### src/rtl/slurm32_cpu_hazard_ctrl_pkg.sv
// Shared definitions for the SLURM32 pipeline interlock: register select defaults,
// the hardwired-zero register and the load tracker state encoding.
package slurm32_cpu_hazard_ctrl_pkg;

  localparam int REGISTER_BITS_DEFAULT = 8;
  localparam logic [REGISTER_BITS_DEFAULT-1:0] ZERO_REGISTER = 8'd0;

  typedef enum logic [0:0] {
    HZ_IDLE    = 1'b0,
    HZ_PENDING = 1'b1
  } hz_state_t;

  // r0 is hardwired to zero, so a read of it can never depend on a writer.
  // Callers zero-extend their selects to 32 bits.
  function automatic logic reg_hit(input logic [31:0] sel, input logic [31:0] dst);
    return (sel != 32'(ZERO_REGISTER)) && (sel == dst);
  endfunction

endpackage

### src/rtl/slurm32_cpu_hazard_ctrl_scoreboard.sv
// In-flight register write tracker (slot 2 .. writeback) with per-port RAW match
// against the slot 1 register A/B selects.
module slurm32_cpu_scoreboard_pipe
  import slurm32_cpu_hazard_ctrl_pkg::*;
#(
  parameter int REGISTER_BITS = REGISTER_BITS_DEFAULT,
  parameter int PIPE_DEPTH    = 3
) (
  input  logic                     clk,
  input  logic                     rst,
  input  logic                     ins_valid,
  input  logic [REGISTER_BITS-1:0] ins_reg,
  input  logic [REGISTER_BITS-1:0] rega_sel,
  input  logic [REGISTER_BITS-1:0] regb_sel,
  output logic                     match_a,
  output logic                     match_b
);

  // The writeback stage writes through to the register file, so it never hazards
  // and only the entries ahead of it (slot 2 .. PIPE_DEPTH-1) need storage.
  localparam int HZ_ENTRIES = PIPE_DEPTH - 1;

  logic [HZ_ENTRIES-1:0]    valid_q;
  logic [HZ_ENTRIES-1:0]    valid_d;
  logic [REGISTER_BITS-1:0] reg_q [HZ_ENTRIES];
  logic [REGISTER_BITS-1:0] reg_d [HZ_ENTRIES];

  always_comb begin
    valid_d[0] = ins_valid;
    reg_d[0]   = ins_reg;
    for (int i = 1; i < HZ_ENTRIES; i++) begin
      valid_d[i] = valid_q[i-1];
      reg_d[i]   = reg_q[i-1];
    end
  end

  always_ff @(posedge clk) begin
    if (rst) begin
      valid_q <= {HZ_ENTRIES{1'b0}};
      for (int i = 0; i < HZ_ENTRIES; i++) begin
        reg_q[i] <= {REGISTER_BITS{1'b0}};
      end
    end else begin
      valid_q <= valid_d;
      for (int i = 0; i < HZ_ENTRIES; i++) begin
        reg_q[i] <= reg_d[i];
      end
    end
  end

  always_comb begin
    match_a = 1'b0;
    match_b = 1'b0;
    for (int i = 0; i < HZ_ENTRIES; i++) begin
      match_a = match_a | (valid_q[i] & reg_hit(32'(rega_sel), 32'(reg_q[i])));
      match_b = match_b | (valid_q[i] & reg_hit(32'(regb_sel), 32'(reg_q[i])));
    end
  end

endmodule

### src/rtl/slurm32_cpu_hazard_ctrl.sv
// SLURM32 pipeline interlock: combines scoreboard RAW matches with the single
// outstanding-load tracker to stall slots 0/1 and bubble slot 2.
module slurm32_cpu_hazard_ctrl
  import slurm32_cpu_hazard_ctrl_pkg::*;
#(
  parameter int REGISTER_BITS = REGISTER_BITS_DEFAULT,
  parameter int PIPE_DEPTH    = 3,
  parameter int CNT_BITS      = 16
) (
  input  logic                     CLK,
  input  logic                     RSTb,
  input  logic                     dec_valid,
  input  logic [REGISTER_BITS-1:0] regA_sel,
  input  logic [REGISTER_BITS-1:0] regB_sel,
  input  logic                     dec_wr_en,
  input  logic [REGISTER_BITS-1:0] dec_wr_reg,
  input  logic                     dec_is_load,
  input  logic                     load_done,
  input  logic                     flush,
  output logic                     stall,
  output logic                     bubble,
  output logic                     load_pending,
  output logic [REGISTER_BITS-1:0] load_reg,
  output logic [CNT_BITS-1:0]      stall_count
);

  hz_state_t                state_q;
  hz_state_t                state_d;
  logic [REGISTER_BITS-1:0] load_reg_q;
  logic [REGISTER_BITS-1:0] load_reg_d;
  logic [CNT_BITS-1:0]      stall_count_q;
  logic [CNT_BITS-1:0]      stall_count_d;

  logic match_a;
  logic match_b;
  logic load_wait;
  logic load_raw;
  logic load_struct;
  logic load_waw;
  logic hazard;
  logic issue_load;
  logic sb_ins_valid;

  slurm32_cpu_scoreboard_pipe #(
    .REGISTER_BITS (REGISTER_BITS),
    .PIPE_DEPTH    (PIPE_DEPTH)
  ) u_scoreboard (
    .clk       (CLK),
    .rst       (RSTb),
    .ins_valid (sb_ins_valid),
    .ins_reg   (dec_wr_reg),
    .rega_sel  (regA_sel),
    .regb_sel  (regB_sel),
    .match_a   (match_a),
    .match_b   (match_b)
  );

  // Returning load data is written through, so load hazards drop in the done cycle.
  always_comb begin
    load_wait   = (state_q == HZ_PENDING) & ~load_done;
    load_raw    = load_wait & (reg_hit(32'(regA_sel), 32'(load_reg_q)) |
                               reg_hit(32'(regB_sel), 32'(load_reg_q)));
    load_struct = load_wait & dec_is_load;
    load_waw    = load_wait & dec_wr_en & (dec_wr_reg == load_reg_q);
    hazard      = match_a | match_b | load_raw | load_struct | load_waw;
    stall       = dec_valid & ~flush & hazard;
    bubble      = stall | flush;
    issue_load   = dec_valid & dec_is_load & ~stall & ~flush;
    sb_ins_valid = dec_valid & dec_wr_en & ~dec_is_load & ~stall & ~flush;
  end

  // A load issuing in the done cycle keeps the tracker busy with the new target.
  always_comb begin
    state_d    = state_q;
    load_reg_d = load_reg_q;
    case (state_q)
      HZ_IDLE: begin
        if (issue_load) begin
          state_d    = HZ_PENDING;
          load_reg_d = dec_wr_reg;
        end else begin
          state_d = HZ_IDLE;
        end
      end
      HZ_PENDING: begin
        if (issue_load) begin
          state_d    = HZ_PENDING;
          load_reg_d = dec_wr_reg;
        end else if (load_done) begin
          state_d = HZ_IDLE;
        end else begin
          state_d = HZ_PENDING;
        end
      end
      default: begin
        state_d = HZ_IDLE;
      end
    endcase
  end

  always_comb begin
    if (stall && (stall_count_q != {CNT_BITS{1'b1}})) begin
      stall_count_d = stall_count_q + CNT_BITS'(1);
    end else begin
      stall_count_d = stall_count_q;
    end
  end

  always_ff @(posedge CLK) begin
    if (RSTb) begin
      state_q       <= HZ_IDLE;
      load_reg_q    <= {REGISTER_BITS{1'b0}};
      stall_count_q <= {CNT_BITS{1'b0}};
    end else begin
      state_q       <= state_d;
      load_reg_q    <= load_reg_d;
      stall_count_q <= stall_count_d;
    end
  end

  assign load_pending = (state_q == HZ_PENDING);
  assign load_reg     = load_reg_q;
  assign stall_count  = stall_count_q;

endmodule

### config.mk
export PLATFORM = asap7
export DESIGN_NAME = slurm32_cpu_hazard_ctrl
export DESIGN_NICKNAME = d
export VERILOG_FILES = /design/src/rtl/slurm32_cpu_hazard_ctrl_pkg.sv /design/src/rtl/slurm32_cpu_hazard_ctrl_scoreboard.sv /design/src/rtl/slurm32_cpu_hazard_ctrl.sv
export SDC_FILE = /design/constraint.sdc
export NUM_CORES = 1
export LEC_CHECK = 0
export BUFFER_PORTS_ARGS = -buffer_cell BUFx2_ASAP7_75t_R
export CELL_PAD_IN_SITES_DETAIL_PLACEMENT = 0
export CELL_PAD_IN_SITES_GLOBAL_PLACEMENT = 1
export CORE_MARGIN = 1
export CORE_UTILIZATION = 44
export CORNER = TC
export DETAILED_ROUTE_END_ITERATION = 7
export PLACE_DENSITY = 0.87
export SETUP_SLACK_MARGIN = 40.0
export SYNTH_ARGS = -nofsm -noshare
export SYNTH_HDL_FRONTEND = slang
export SYNTH_SLANG_ARGS = --single-unit
### constraint.sdc
# times in ps, capacitances in fF
create_clock -name CLK -period 380 [get_ports CLK]
set_input_delay 76 -clock CLK [delete_from_list [all_inputs] [get_ports CLK]]
set_output_delay 76 -clock CLK [all_outputs]
set_load 0.5 [all_outputs]
Word level (Yosys, flattened, before mapping)

Memories as Yosys holds them, arrays and structs flattened.
Index checks and enable logic that the tools add are counted.

Register bits: 27
Memory bits (writable): 16
Word-level logic and storage cells: 66
Memories: 1

Add/sub/neg operators: 1
Eq/ne operators: 8
Muxes and demuxes: 10
Bitwise operators: 33
Reduce and logical (&&, ||, !) cells: 9

Memory list:

| name               | words | width | rd ports | clocked after memory_dff | write ports | RTL line                                 | text |
|---|---|---|---|---|---|---|---|
| u_scoreboard.reg_q | 2     | 8     | 2        | 0                        | 2           | slurm32_cpu_hazard_ctrl_scoreboard.sv:25 | `logic [REGISTER_BITS-1:0] reg_q [HZ_ENTRIES];` |

Operators by type and width:

| operator                                                         | number |
|---|---|
| 8-bit == test                                                    | 7 |
| 8-bit 2-to-1 mux                                                 | 3 |
| 1-bit bitwise AND                                                | 18 |
| 16-bit by 1-bit adder with 16-bit output (second input constant) | 1 |
| 16-bit inequality test (second input constant)                   | 1 |
| 8-bit nonzero test                                               | 2 |
| 1-bit bitwise OR                                                 | 10 |
| 1-bit logical AND                                                | 7 |
| 1-bit 2-to-1 mux                                                 | 6 |
| 1-bit inverter                                                   | 5 |
| 1-bit case mux with 2 select lines                               | 1 |

Depth between registers and ports, before layout

Gate-level depths: netlist of the first run.

Depth after elaboration: 14
Depth in mapped cells: 9
Depth with buffers taken out: 7

Hierarchy

A second synthesis of the first run with hierarchy kept.

Cell total of the unflattened synthesis: 284
Area total of the unflattened synthesis: 38.127 µm²

By module, submodules not included:

| module                      | times used | cells each | area each (µm²) | seq. area each (µm²) |
|---|---|---|---|---|
| slurm32_cpu_hazard_ctrl     | 1          | 194        | 24.159          | 7.290 |
| slurm32_cpu_scoreboard_pipe | 1          | 90         | 13.968          | 5.249 |

Least setup slack after synthesis of the first run

No wires, ideal clock.

Path type: reg2out
From: reg load_reg_q[1] (netlist: load_reg[1])
To: out bubble
Arrival time: 270.8 ps
Data required time: 304.0 ps
Setup slack: 33.2 ps
Stages on the path, launching flop included: 8
Buffers on the path: 1
Path through: DFFHQNx1 XNOR2x2 OR4x1 OR4x1 AO31x2 AO31x2 BUFx3 NAND2x1

Longest elaborated chain between the ends: 9
Elaborated cells on any way between the ends: 13
Classes of those cells: 3 x eq/ne; 8 x bitwise; 2 x reduce/logical

Ends and longest elaborated chain:

| what                           | RTL line                          | text |
|---|---|---|
| start, declared                | slurm32_cpu_hazard_ctrl.sv:29     | `logic [REGISTER_BITS-1:0] load_reg_q;` |
| start signal, assigned         | slurm32_cpu_hazard_ctrl.sv:112    | `load_reg_q <= {REGISTER_BITS{1'b0}};` |
| start signal, assigned         | slurm32_cpu_hazard_ctrl.sv:116    | `load_reg_q <= load_reg_d;` |
| 8-bit == test                  | slurm32_cpu_hazard_ctrl_pkg.sv:16 | `return (sel != 32'(ZERO_REGISTER)) && (sel == dst);` |
| 1-bit logical AND              | slurm32_cpu_hazard_ctrl_pkg.sv:16 |  |
| 1-bit bitwise OR               | slurm32_cpu_hazard_ctrl.sv:61     | `load_raw = load_wait & (reg_hit(32'(regA_sel), 32'(load_reg_q)) \|` |
| 1-bit bitwise AND              | slurm32_cpu_hazard_ctrl.sv:61     |  |
| 1-bit bitwise OR (2 in series) | slurm32_cpu_hazard_ctrl.sv:65     | `hazard = match_a \| match_b \| load_raw \| load_struct \| load_waw;` |
| 1-bit bitwise OR *             | slurm32_cpu_hazard_ctrl.sv:65     |  |
| 1-bit bitwise AND *            | slurm32_cpu_hazard_ctrl.sv:66     | `stall = dec_valid & ~flush & hazard;` |
| 1-bit bitwise OR *             | slurm32_cpu_hazard_ctrl.sv:67     | `bubble = stall \| flush;` |
| end, declared                  | slurm32_cpu_hazard_ctrl.sv:21     | `output logic bubble,` |

Every way passes the cells marked *; elsewhere a longest branch is shown, timed or not.

==> results of run 1 <==
-- cell type report --
cell class | count | area (sq um) | share of cell area [%]
multi-input combinational | 203 | 24.0 | 50.0
sequential | 43 | 12.6 | 26.2
timing repair buffer | 90 | 7.33 | 15.3
tap | 68 | 1.98 | 4.13
inverter | 33 | 1.44 | 3.01
clock buffer | 8 | 0.671 | 1.40
-- stage by stage --
stage                     utilization (%)  TNS (ps)  setup WS (ps)
after floorplan                         -         0           35.6
after global placement               53.4         0          0.909
after detailed placement             53.4     -1.26          -1.26
after CTS                            55.0     -75.4          -38.3
after global routing                 55.6     -94.9          -48.3
final                                55.6     -75.6          -38.9
-- cells by family after synthesis --
logic type             synth area share [%]
buffers and inverters                  6.74
XOR/XNOR                               20.9
flip-flops                             32.0
AND/OR/NAND/NOR                        30.1
AO/OA/AOI/OAI                          10.2
-- layer usage --
layer | wire length [microns] | part of all wire (%) | up-vias
M1 | - | - | 1168
M3 | 392 | 47 | 177
M2 | 328 | 39 | 1535
M5 | 38 | 4.6 | 0
M4 | 73 | 8.8 | 38
M6 | 0 | 0 | 0
M7 | 0 | 0 | -
-- repair_timing --
item / in CTS / in global routing
setup buffers: 5 / 5
gates cloned: 1 / 1
endpoints found under the setup margin: 12 / 27
resized for setup: 5 / 1
pin swaps: 15 / 1
-- path summary, 6_finish.rpt --
| check | slack, ps | endpoint | startpoint |
|---|---|---|---|
| worst max-delay path | -39 | stall | u_scoreboard.reg_q[0][3] |
| worst min-delay path | 39 | u_scoreboard.reg_q[0][6] | dec_wr_reg[6] |
| worst max register to register | 16 | stall_count[1] | load_reg[7] |
| worst min register to register | 59 | u_scoreboard.valid_q[1] | u_scoreboard.valid_q[0] |
-- power by group through the flow --
stage,logic [mW],clock network [mW],registers (mW)
after floorplan,0.0354,0,0.146
after global placement,0.0504,0,0.146
after detailed placement,0.0507,0,0.146
after CTS,0.0523,0.0693,0.140
after global routing,0.0555,0.0737,0.140
final,0.0533,0.0681,0.140
-- layout by cell type (no fill, tap or decap), types with 5 or more instances in the layout --
cell,synthesis,routed
OR3x1,17,17
BUFx2,6,63
NOR2x1,19,19
NOR3x1,8,8
AND4x1,5,5
AND2x2,11,11
INVx1,33,33
OR5x1,9,9
OR4x1,16,16
XNOR2x2,50,50
BUFx3,4,28
NAND2x1,6,6
DFFHQNx1,43,41
BUFx6f,2,5
AND3x1,15,15
AO21x1,19,19
-- synth_stat cells --
library cell / instances
XNOR2x2: 50
DFFHQNx1: 43
INVx1: 33
AO21x1: 19
NOR2x1: 19
OR3x1: 17
OR4x1: 16
AND3x1: 15
AND2x2: 11
OR5x1: 9
NOR3x1: 8
BUFx2: 6
NAND2x1: 6
AND4x1: 5
AND5x1: 4
BUFx3: 4
OR2x2: 4
AO21x2: 2
AO31x2: 2
AOI211x1: 2
AOI21x1: 2
BUFx6f: 2
OAI21x1: 2
AND3x2: 1
AND5x2: 1
AO221x1: 1
AO22x1: 1
AO32x1: 1
BUFx4f: 1
NAND3x1: 1
OA21x2: 1
OA31x2: 1
OAI22x1: 1
XNOR2x1: 1
==> impl_metrics.ini, run 1 <==
[status]
outcome = complete, but fails checks
violations = setup timing

[place]
port_buffers = 57
place_area_sq_um = 46.1
dpl.cell_count = 425
gp_congestion = 0.648
hpwlAfterDp_microns = 650

[timing]
worstMarginPinSlew_ps = 149
period_minus_slack_ps = 419
post-route-period-util_pct = 110
relSlewSlack_pct = 53.4
fmax_mhz = 2390
hold_viol = 0
hold_slack_ps = 39.3
setup_viol = 2
finClkSkew_ps = 4.62
rsz0062_at_grt = yes
setup_ws_ps = -38.9
final_max_slew_viol_count = 0

[critical_path]
crit_chain = XNOR2x2, OR4x1, OR5x1, AND3x2, AO31x2, INVx1, BUFx2
slowest_stage = DFFHQNx1
worstPathArrival_ps = 343
reg2reg_depth = 9
end_kind = primary output
critical_path_buf_inv_count = 2
path_depth = 7
crit_fanout = 4
slowest_delay_ps = 74
path_class = reg2out
cpLargestDelayFamily = simple AND/OR/NAND/NOR gates
worst_setup_path_start_kind = flip-flop
crit_required_ps = 304

[power_and_ir_drop]
leakagePower_nw = 43.3
switchingPower_mw = 0.0681
combPwrFrac_pct = 20.4
power_frac_clock_pct = 26.0
powerDensity_nw_per_um2 = 5450
intPower_mw = 0.193
p_sw_share_pct = 26.0
finalPower_mw = 0.262
ir_worst_vdd_mv = 1.87
seqPwrFrac_pct = 53.6

[die]
num_io_pins = 58
die_h_microns = 11.4
die_area_sq_um = 131
die_w_microns = 11.4
core_sq_um = 86.3
rows = 34
initial_core_util_pct = 45.4

[final_layout]
nFillCells = 478
area_growth_pct = 22.5
drive_gt1_share_pct = 45.9
final_nets = 407
stdcell_area_sq_um = 48.0
layout.cells.non_filler = 445
diodes = 0

[logic_synthesis]
yosysTopAreaCell = DFFHQNx1
syn_inst = 292
yosys_warnings = 1
synth_fp_nets = 323
ys_ff_latch = 43
syn_area_sq_um = 39.2
yosysUniqueCellTypes = 34
synth_top_area_share_pct = 32.0
ys_seq_area_share_pct = 32.0
synth_area_per_cell_sq_um = 0.134
synthTopCellsByArea = DFFHQNx1 32%, XNOR2x2 20%, AO21x1 4.2%, NOR2x1 4.2%, OR4x1 4.2%

[hold_path]
hp-class = in2reg
hold-path-cell-count = 2

[global_route]
grtUsageTotal_pct = 7.73
grt.overflow.total = 0
busiest_layer = M2
grtUsagem3_pct = 14.8
m4_usage_pct = 2.52
grt_pass1_vias = 2777
grt_max_degree = 27
use_m2_pct = 17.6
grt_pass1_wl_microns = 1320

[clock_network]
htreeDepth = 2
path_clk_slew_ps = 38
clockBufferDepth = 2
cts_made_buffers = 5
cts.sinks = 43
cts_tree = done
cts_root_buffer = BUFx2
clk_latency_ps = 54
ctsHoldBuffers = 0

[drt]
drc = 0
wire_per_inst_microns = 1.87
vias = 2918
drtIter0Drc = 42
ant_nets = 0
viasPerCell = 6.56
routed_wl_microns = 833
drt-pass1-iter-count = 4

[job]
maxCapViolCount = 0
No activity file was read; power rests on OpenSTA's default activity.
==> inputs of run 2 (changes only) <==
Settings changed: BUFFER_PORTS_ARGS -buffer_cell BUFx2_ASAP7_75t_R to not set, CORE_UTILIZATION 44 to 50, DONT_BUFFER_PORTS set to 1, PLACE_DENSITY 0.87 to 0.88, SKIP_CTS_REPAIR_TIMING set to 1.
==> impl_metrics.ini, run 2 (synthesis results as in run 1) <==
[status]
outcome = complete, but fails checks
violations = setup timing

[final_layout]
layout.cells.non_filler = 368
final_cell_mix = 50 x XNOR2x2, 38 x DFFHQNx1, 33 x INVx1
seq_area_sq_um = 12.6
nFillCells = 386
final_nets = 334
finish.utilization_pct = 55.9
stdcell_area_sq_um = 42.5
diodes = 0
mostFrequentLayoutCell = XNOR2x2
area_growth_pct = 8.45
multiInputGateArea_sq_um = 24.0
drive_gt1_share_pct = 33.9

[critical_path]
crit_fanout = 8
path_class = reg2out
worst_setup_path_start_kind = flip-flop
slowest_stage = DFFHQNx1
crit_required_ps = 304
slowest_delay_ps = 75
critical_path_buf_inv_count = 1
crit_chain = XNOR2x2, OR4x1, OR5x1, AND3x2, AO31x2, INVx1
worstPathArrival_ps = 336
cpLargestDelayFamily = simple AND/OR/NAND/NOR gates
end_kind = primary output

[die]
num_io_pins = 58
initial_core_util_pct = 51.5
core_sq_um = 76.0
die_area_sq_um = 118
die_w_microns = 10.9
die_h_microns = 10.9
rows = 32

[place]
gp_congestion = 0.623
dp_slack_ps = 27.1
dpl.cell_count = 348
place_area_sq_um = 40.3
hpwlAfterDp_microns = 618
port_buffers = 0

[drt]
vias = 2668
wire_per_inst_microns = 2.17
ant_nets = 0
viasPerCell = 7.25
drt-pass1-iter-count = 3
routed_wl_microns = 800
drc = 0
drtIter0Drc = 44

[power_and_ir_drop]
switchingPower_mw = 0.0651
seqPwrFrac_pct = 51.8
combPwrFrac_pct = 13.2
leakagePower_nw = 35.5
powerDensity_nw_per_um2 = 6390
power_frac_clock_pct = 35.0
finalPower_mw = 0.271
intPower_mw = 0.206
p_sw_share_pct = 24.0
ir_worst_vdd_mv = 1.86

[timing]
worstMarginPinSlew_ps = 149
setup_viol = 2
period_minus_slack_ps = 412
rsz0062_at_grt = yes
hold_slack_ps = 9.22
setup_tns_ps = -63.3
finClkSkew_ps = 6.71
post-route-period-util_pct = 108
final_max_slew_viol_count = 0
relSlewSlack_pct = 53.5
fmax_mhz = 2430
setup_ws_ps = -32.2
hold_viol = 0

[clock_network]
cts_root_buffer = BUFx2
path_clk_slew_ps = 45
clockBufferDepth = 2
clk_latency_ps = 58
cts.sinks = 43
cts_made_buffers = 5
cts_tree = done
htreeDepth = 2

[global_route]
grt_max_degree = 28
grt_pass1_vias = 2409
grt_pass1_wl_microns = 1210
grtUsageTotal_pct = 8.02
grt.overflow.total = 0

[hold_path]
hp-class = in2reg

[job]
maxCapViolCount = 0
run 2: worst reg2reg max path: stages, from the launching register on:
cell	delay, ps
DFFHQNx1	75
XNOR2x2	43
OR4x1	37
OR5x1	47
AND3x2	25
NAND3x1	22
BUFx3	30
AND5x1	44
AO21x1	18
run 2: area by class of cell:
| cell class | count | share of cell area (%) |
|---|---|---|
| clock inverters | 1 | 0.240 |
| multi-input cells | 203 | 56.5 |
| inverters | 33 | 3.40 |
| repair buffers | 17 | 3.64 |
| well taps | 64 | 4.39 |
| clock buffers | 7 | 2.16 |
| flip-flops and latches | 43 | 29.7 |
run 2: worst paths after layout:
kind / slack, ps / from / endpoint / depth (start not counted)
max: -32 / u_scoreboard.reg_q[0][3] / stall / 6
min: 9 / RSTb / stall_count[6] / 1
max reg2reg: 28 / u_scoreboard.reg_q[0][3] / stall_count[1] / 8
min reg2reg: 56 / u_scoreboard.valid_q[0] / u_scoreboard.valid_q[1] / 1
run 2: power by group through the flow:
stage / Clock [mW] / Combinational [mW] / Sequential (mW)
CTS: 0.0947 / 0.0345 / 0.141
floorplan: 0 / 0.0354 / 0.146
finish: 0.0949 / 0.0358 / 0.141
detailed placement: 0 / 0.0345 / 0.147
global placement: 0 / 0.0343 / 0.147
global route: 0.0978 / 0.0373 / 0.141
run 2: per-layer routing:
| layer | share of wire [%] | routed length, microns | up-vias | global-route usage [%] |
|---|---|---|---|---|
| M1 | - | - | 1021 | - |
| M2 | 38 | 300 | 1446 | 17.8 |
| M3 | 45 | 363 | 161 | 15.0 |
| M4 | 12 | 93 | 40 | 3.51 |
| M5 | 5.4 | 43 | 0 | 3.02 |
| M6 | 0 | 0 | 0 | 0 |
| M7 | 0 | 0 | - | 0 |
==> inputs of run 3 (changes only) <==
Settings changed: CELL_PAD_IN_SITES_DETAIL_PLACEMENT 0 to not set, CELL_PAD_IN_SITES_GLOBAL_PLACEMENT 1 to not set, CORE_UTILIZATION 50 to 60, PLACE_DENSITY 0.88 to 0.84.
==> impl_metrics.ini, run 3 (synthesis results as in run 1) <==
[power_and_ir_drop]
intPower_mw = 0.183
switchingPower_mw = 0.0578
powerDensity_nw_per_um2 = 5600
ir_worst_vdd_mv = 1.80
combPwrFrac_pct = 15.9
p_sw_share_pct = 24.0
seqPwrFrac_pct = 58.3
leakagePower_nw = 36.7
power_frac_clock_pct = 25.7

[final_layout]
final_cell_mix = 50 x XNOR2x2, 36 x DFFHQNx1, 32 x INVx1
stdcell_area_sq_um = 43.1
drive_gt1_share_pct = 36.9
area_growth_pct = 9.94
seq_area_sq_um = 12.6
diodes = 0
multiInputGateArea_sq_um = 24.4
nFillCells = 296
mostFrequentLayoutCell = XNOR2x2
final_nets = 342

[status]
outcome = complete, but fails checks
violations = setup timing

[critical_path]
slowest_delay_ps = 69
slowest_stage = DFFHQNx1
crit_chain = BUFx3, XNOR2x2, OR4x1, OR4x1, AO31x2, AO31x2, NAND2x1
crit_fanout = 4
reg2reg_depth = 9
ff2ff_setup_slack_ps = 22
path_class = reg2out
end_kind = primary output
timing.rr.end = stall_count[2]
worstPathArrival_ps = 321
r2r_start = load_reg[7]
crit_required_ps = 304
worst_setup_path_start_kind = flip-flop

[timing]
post-route-period-util_pct = 104
finClkSkew_ps = 4.70
final_max_slew_viol_count = 0
hold_viol = 0
period_minus_slack_ps = 397
rsz0062_at_grt = yes
setup_viol = 2
relSlewSlack_pct = 54.0
worstMarginPinSlew_ps = 147
setup_ws_ps = -16.9
hold_slack_ps = 12.8
fmax_mhz = 2520

[drt]
ant_nets = 0
vias = 2768
wire_per_inst_microns = 2.18
routed_wl_microns = 807
drtIter0Drc = 75
drt-pass1-iter-count = 4
drc = 0
viasPerCell = 7.48

[place]
hpwlAfterDp_microns = 584
place_area_sq_um = 39.8
gp_congestion = 0.564
port_buffers = 0

[clock_network]
htreeDepth = 2
cts.sinks = 43
cts_root_buffer = BUFx2
cts_made_buffers = 5
clk_latency_ps = 53
cts_tree = done
path_clk_slew_ps = 38
clockBufferDepth = 2

[hold_path]
hp-class = in2reg
hold_start = RSTb
hold-path-cell-count = 1
whs_endpoint = stall_count[6]

[global_route]
grt_pass1_wl_microns = 1170
grt_pass1_vias = 2401
grt.overflow.total = 0
grt_max_degree = 28
grtUsageTotal_pct = 9.07

[die]
die_area_sq_um = 102
rows = 29
die_w_microns = 10.1
core_sq_um = 63.0
initial_core_util_pct = 62.2
die_h_microns = 10.1
num_io_pins = 58

[job]
maxCapViolCount = 0
## run 3: cell types whose count changed in the layout (fill, tap and decap cells not counted), sizes merged
cell,change
AND5,+1
INV,-1
BUF,+8
## run 3: critical path: cells and delay by family (launching register included)
| kind | cells | cell delay (ps) |
|---|---|---|
| buffers and inverters | 1 | 25 |
| XOR/XNOR | 1 | 33 |
| AO/OA/AOI/OAI | 2 | 50 |
| AND/OR/NAND/NOR | 3 | 90 |
| flip-flops | 1 | 69 |
## run 3: layout make-up
type	count	share of cell area [%]
multi-input cells	204	56.6
flip-flops and latches	43	29.4
repair buffers	24	5.42
well taps	58	3.93
inverters	33	3.39
clock buffers	8	1.35
## run 3: routing by layer
layer  track usage, %  wire length (microns)  up-vias
M1                  -                      -     1040
M2               21.2                    287     1449
M3               16.3                    361      240
M4               3.93                    114       39
M5               3.13                     43        0
M6                  0                      0        0
M7                  0                      0        -
## run 3: stage by stage
| stage | TNS, ps | util [%] | power [mW] | setup slack [ps] | cells |
|---|---|---|---|---|---|
| 2_1_floorplan | 0 | - | 0.181 | 35.6 | 292 |
| 3_3_place_gp | 0 | 63.2 | 0.180 | 29.9 | 338 |
| 3_5_place_dp | 0 | 63.2 | 0.181 | 29.7 | 338 |
| 4_1_cts | -68.3 | 64.2 | 0.237 | -34.9 | 346 |
| 5_1_grt | -46.4 | 68.4 | 0.246 | -24.5 | 370 |
| 6_report | -31.3 | 68.4 | 0.241 | -16.9 | 370 |
## run 3: how the worst max path moves through the flow
| stage | start | cells past startpoint | to |
|---|---|---|---|
| 6_report | u_scoreboard.reg_q[0][3] | 7 | bubble |
| 3_3_place_gp | regA_sel[3] | 6 | stall |
| 4_1_cts | load_reg[5] | 6 | stall |
| 2_1_floorplan | regA_sel[3] | 7 | bubble |
| 5_1_grt | load_reg[7] | 6 | bubble |
| 3_5_place_dp | regA_sel[3] | 8 | stall_count[5] |
## run 3: power by group through the flow
stage                     combinational (mW)  clock, mW  sequential [mW]
final                                 0.0384     0.0621            0.141
after global routing                  0.0397     0.0656            0.141
after CTS                             0.0338     0.0623            0.141
after detailed placement              0.0337          0            0.147
after global placement                0.0334          0            0.147
after floorplan                       0.0354          0            0.146
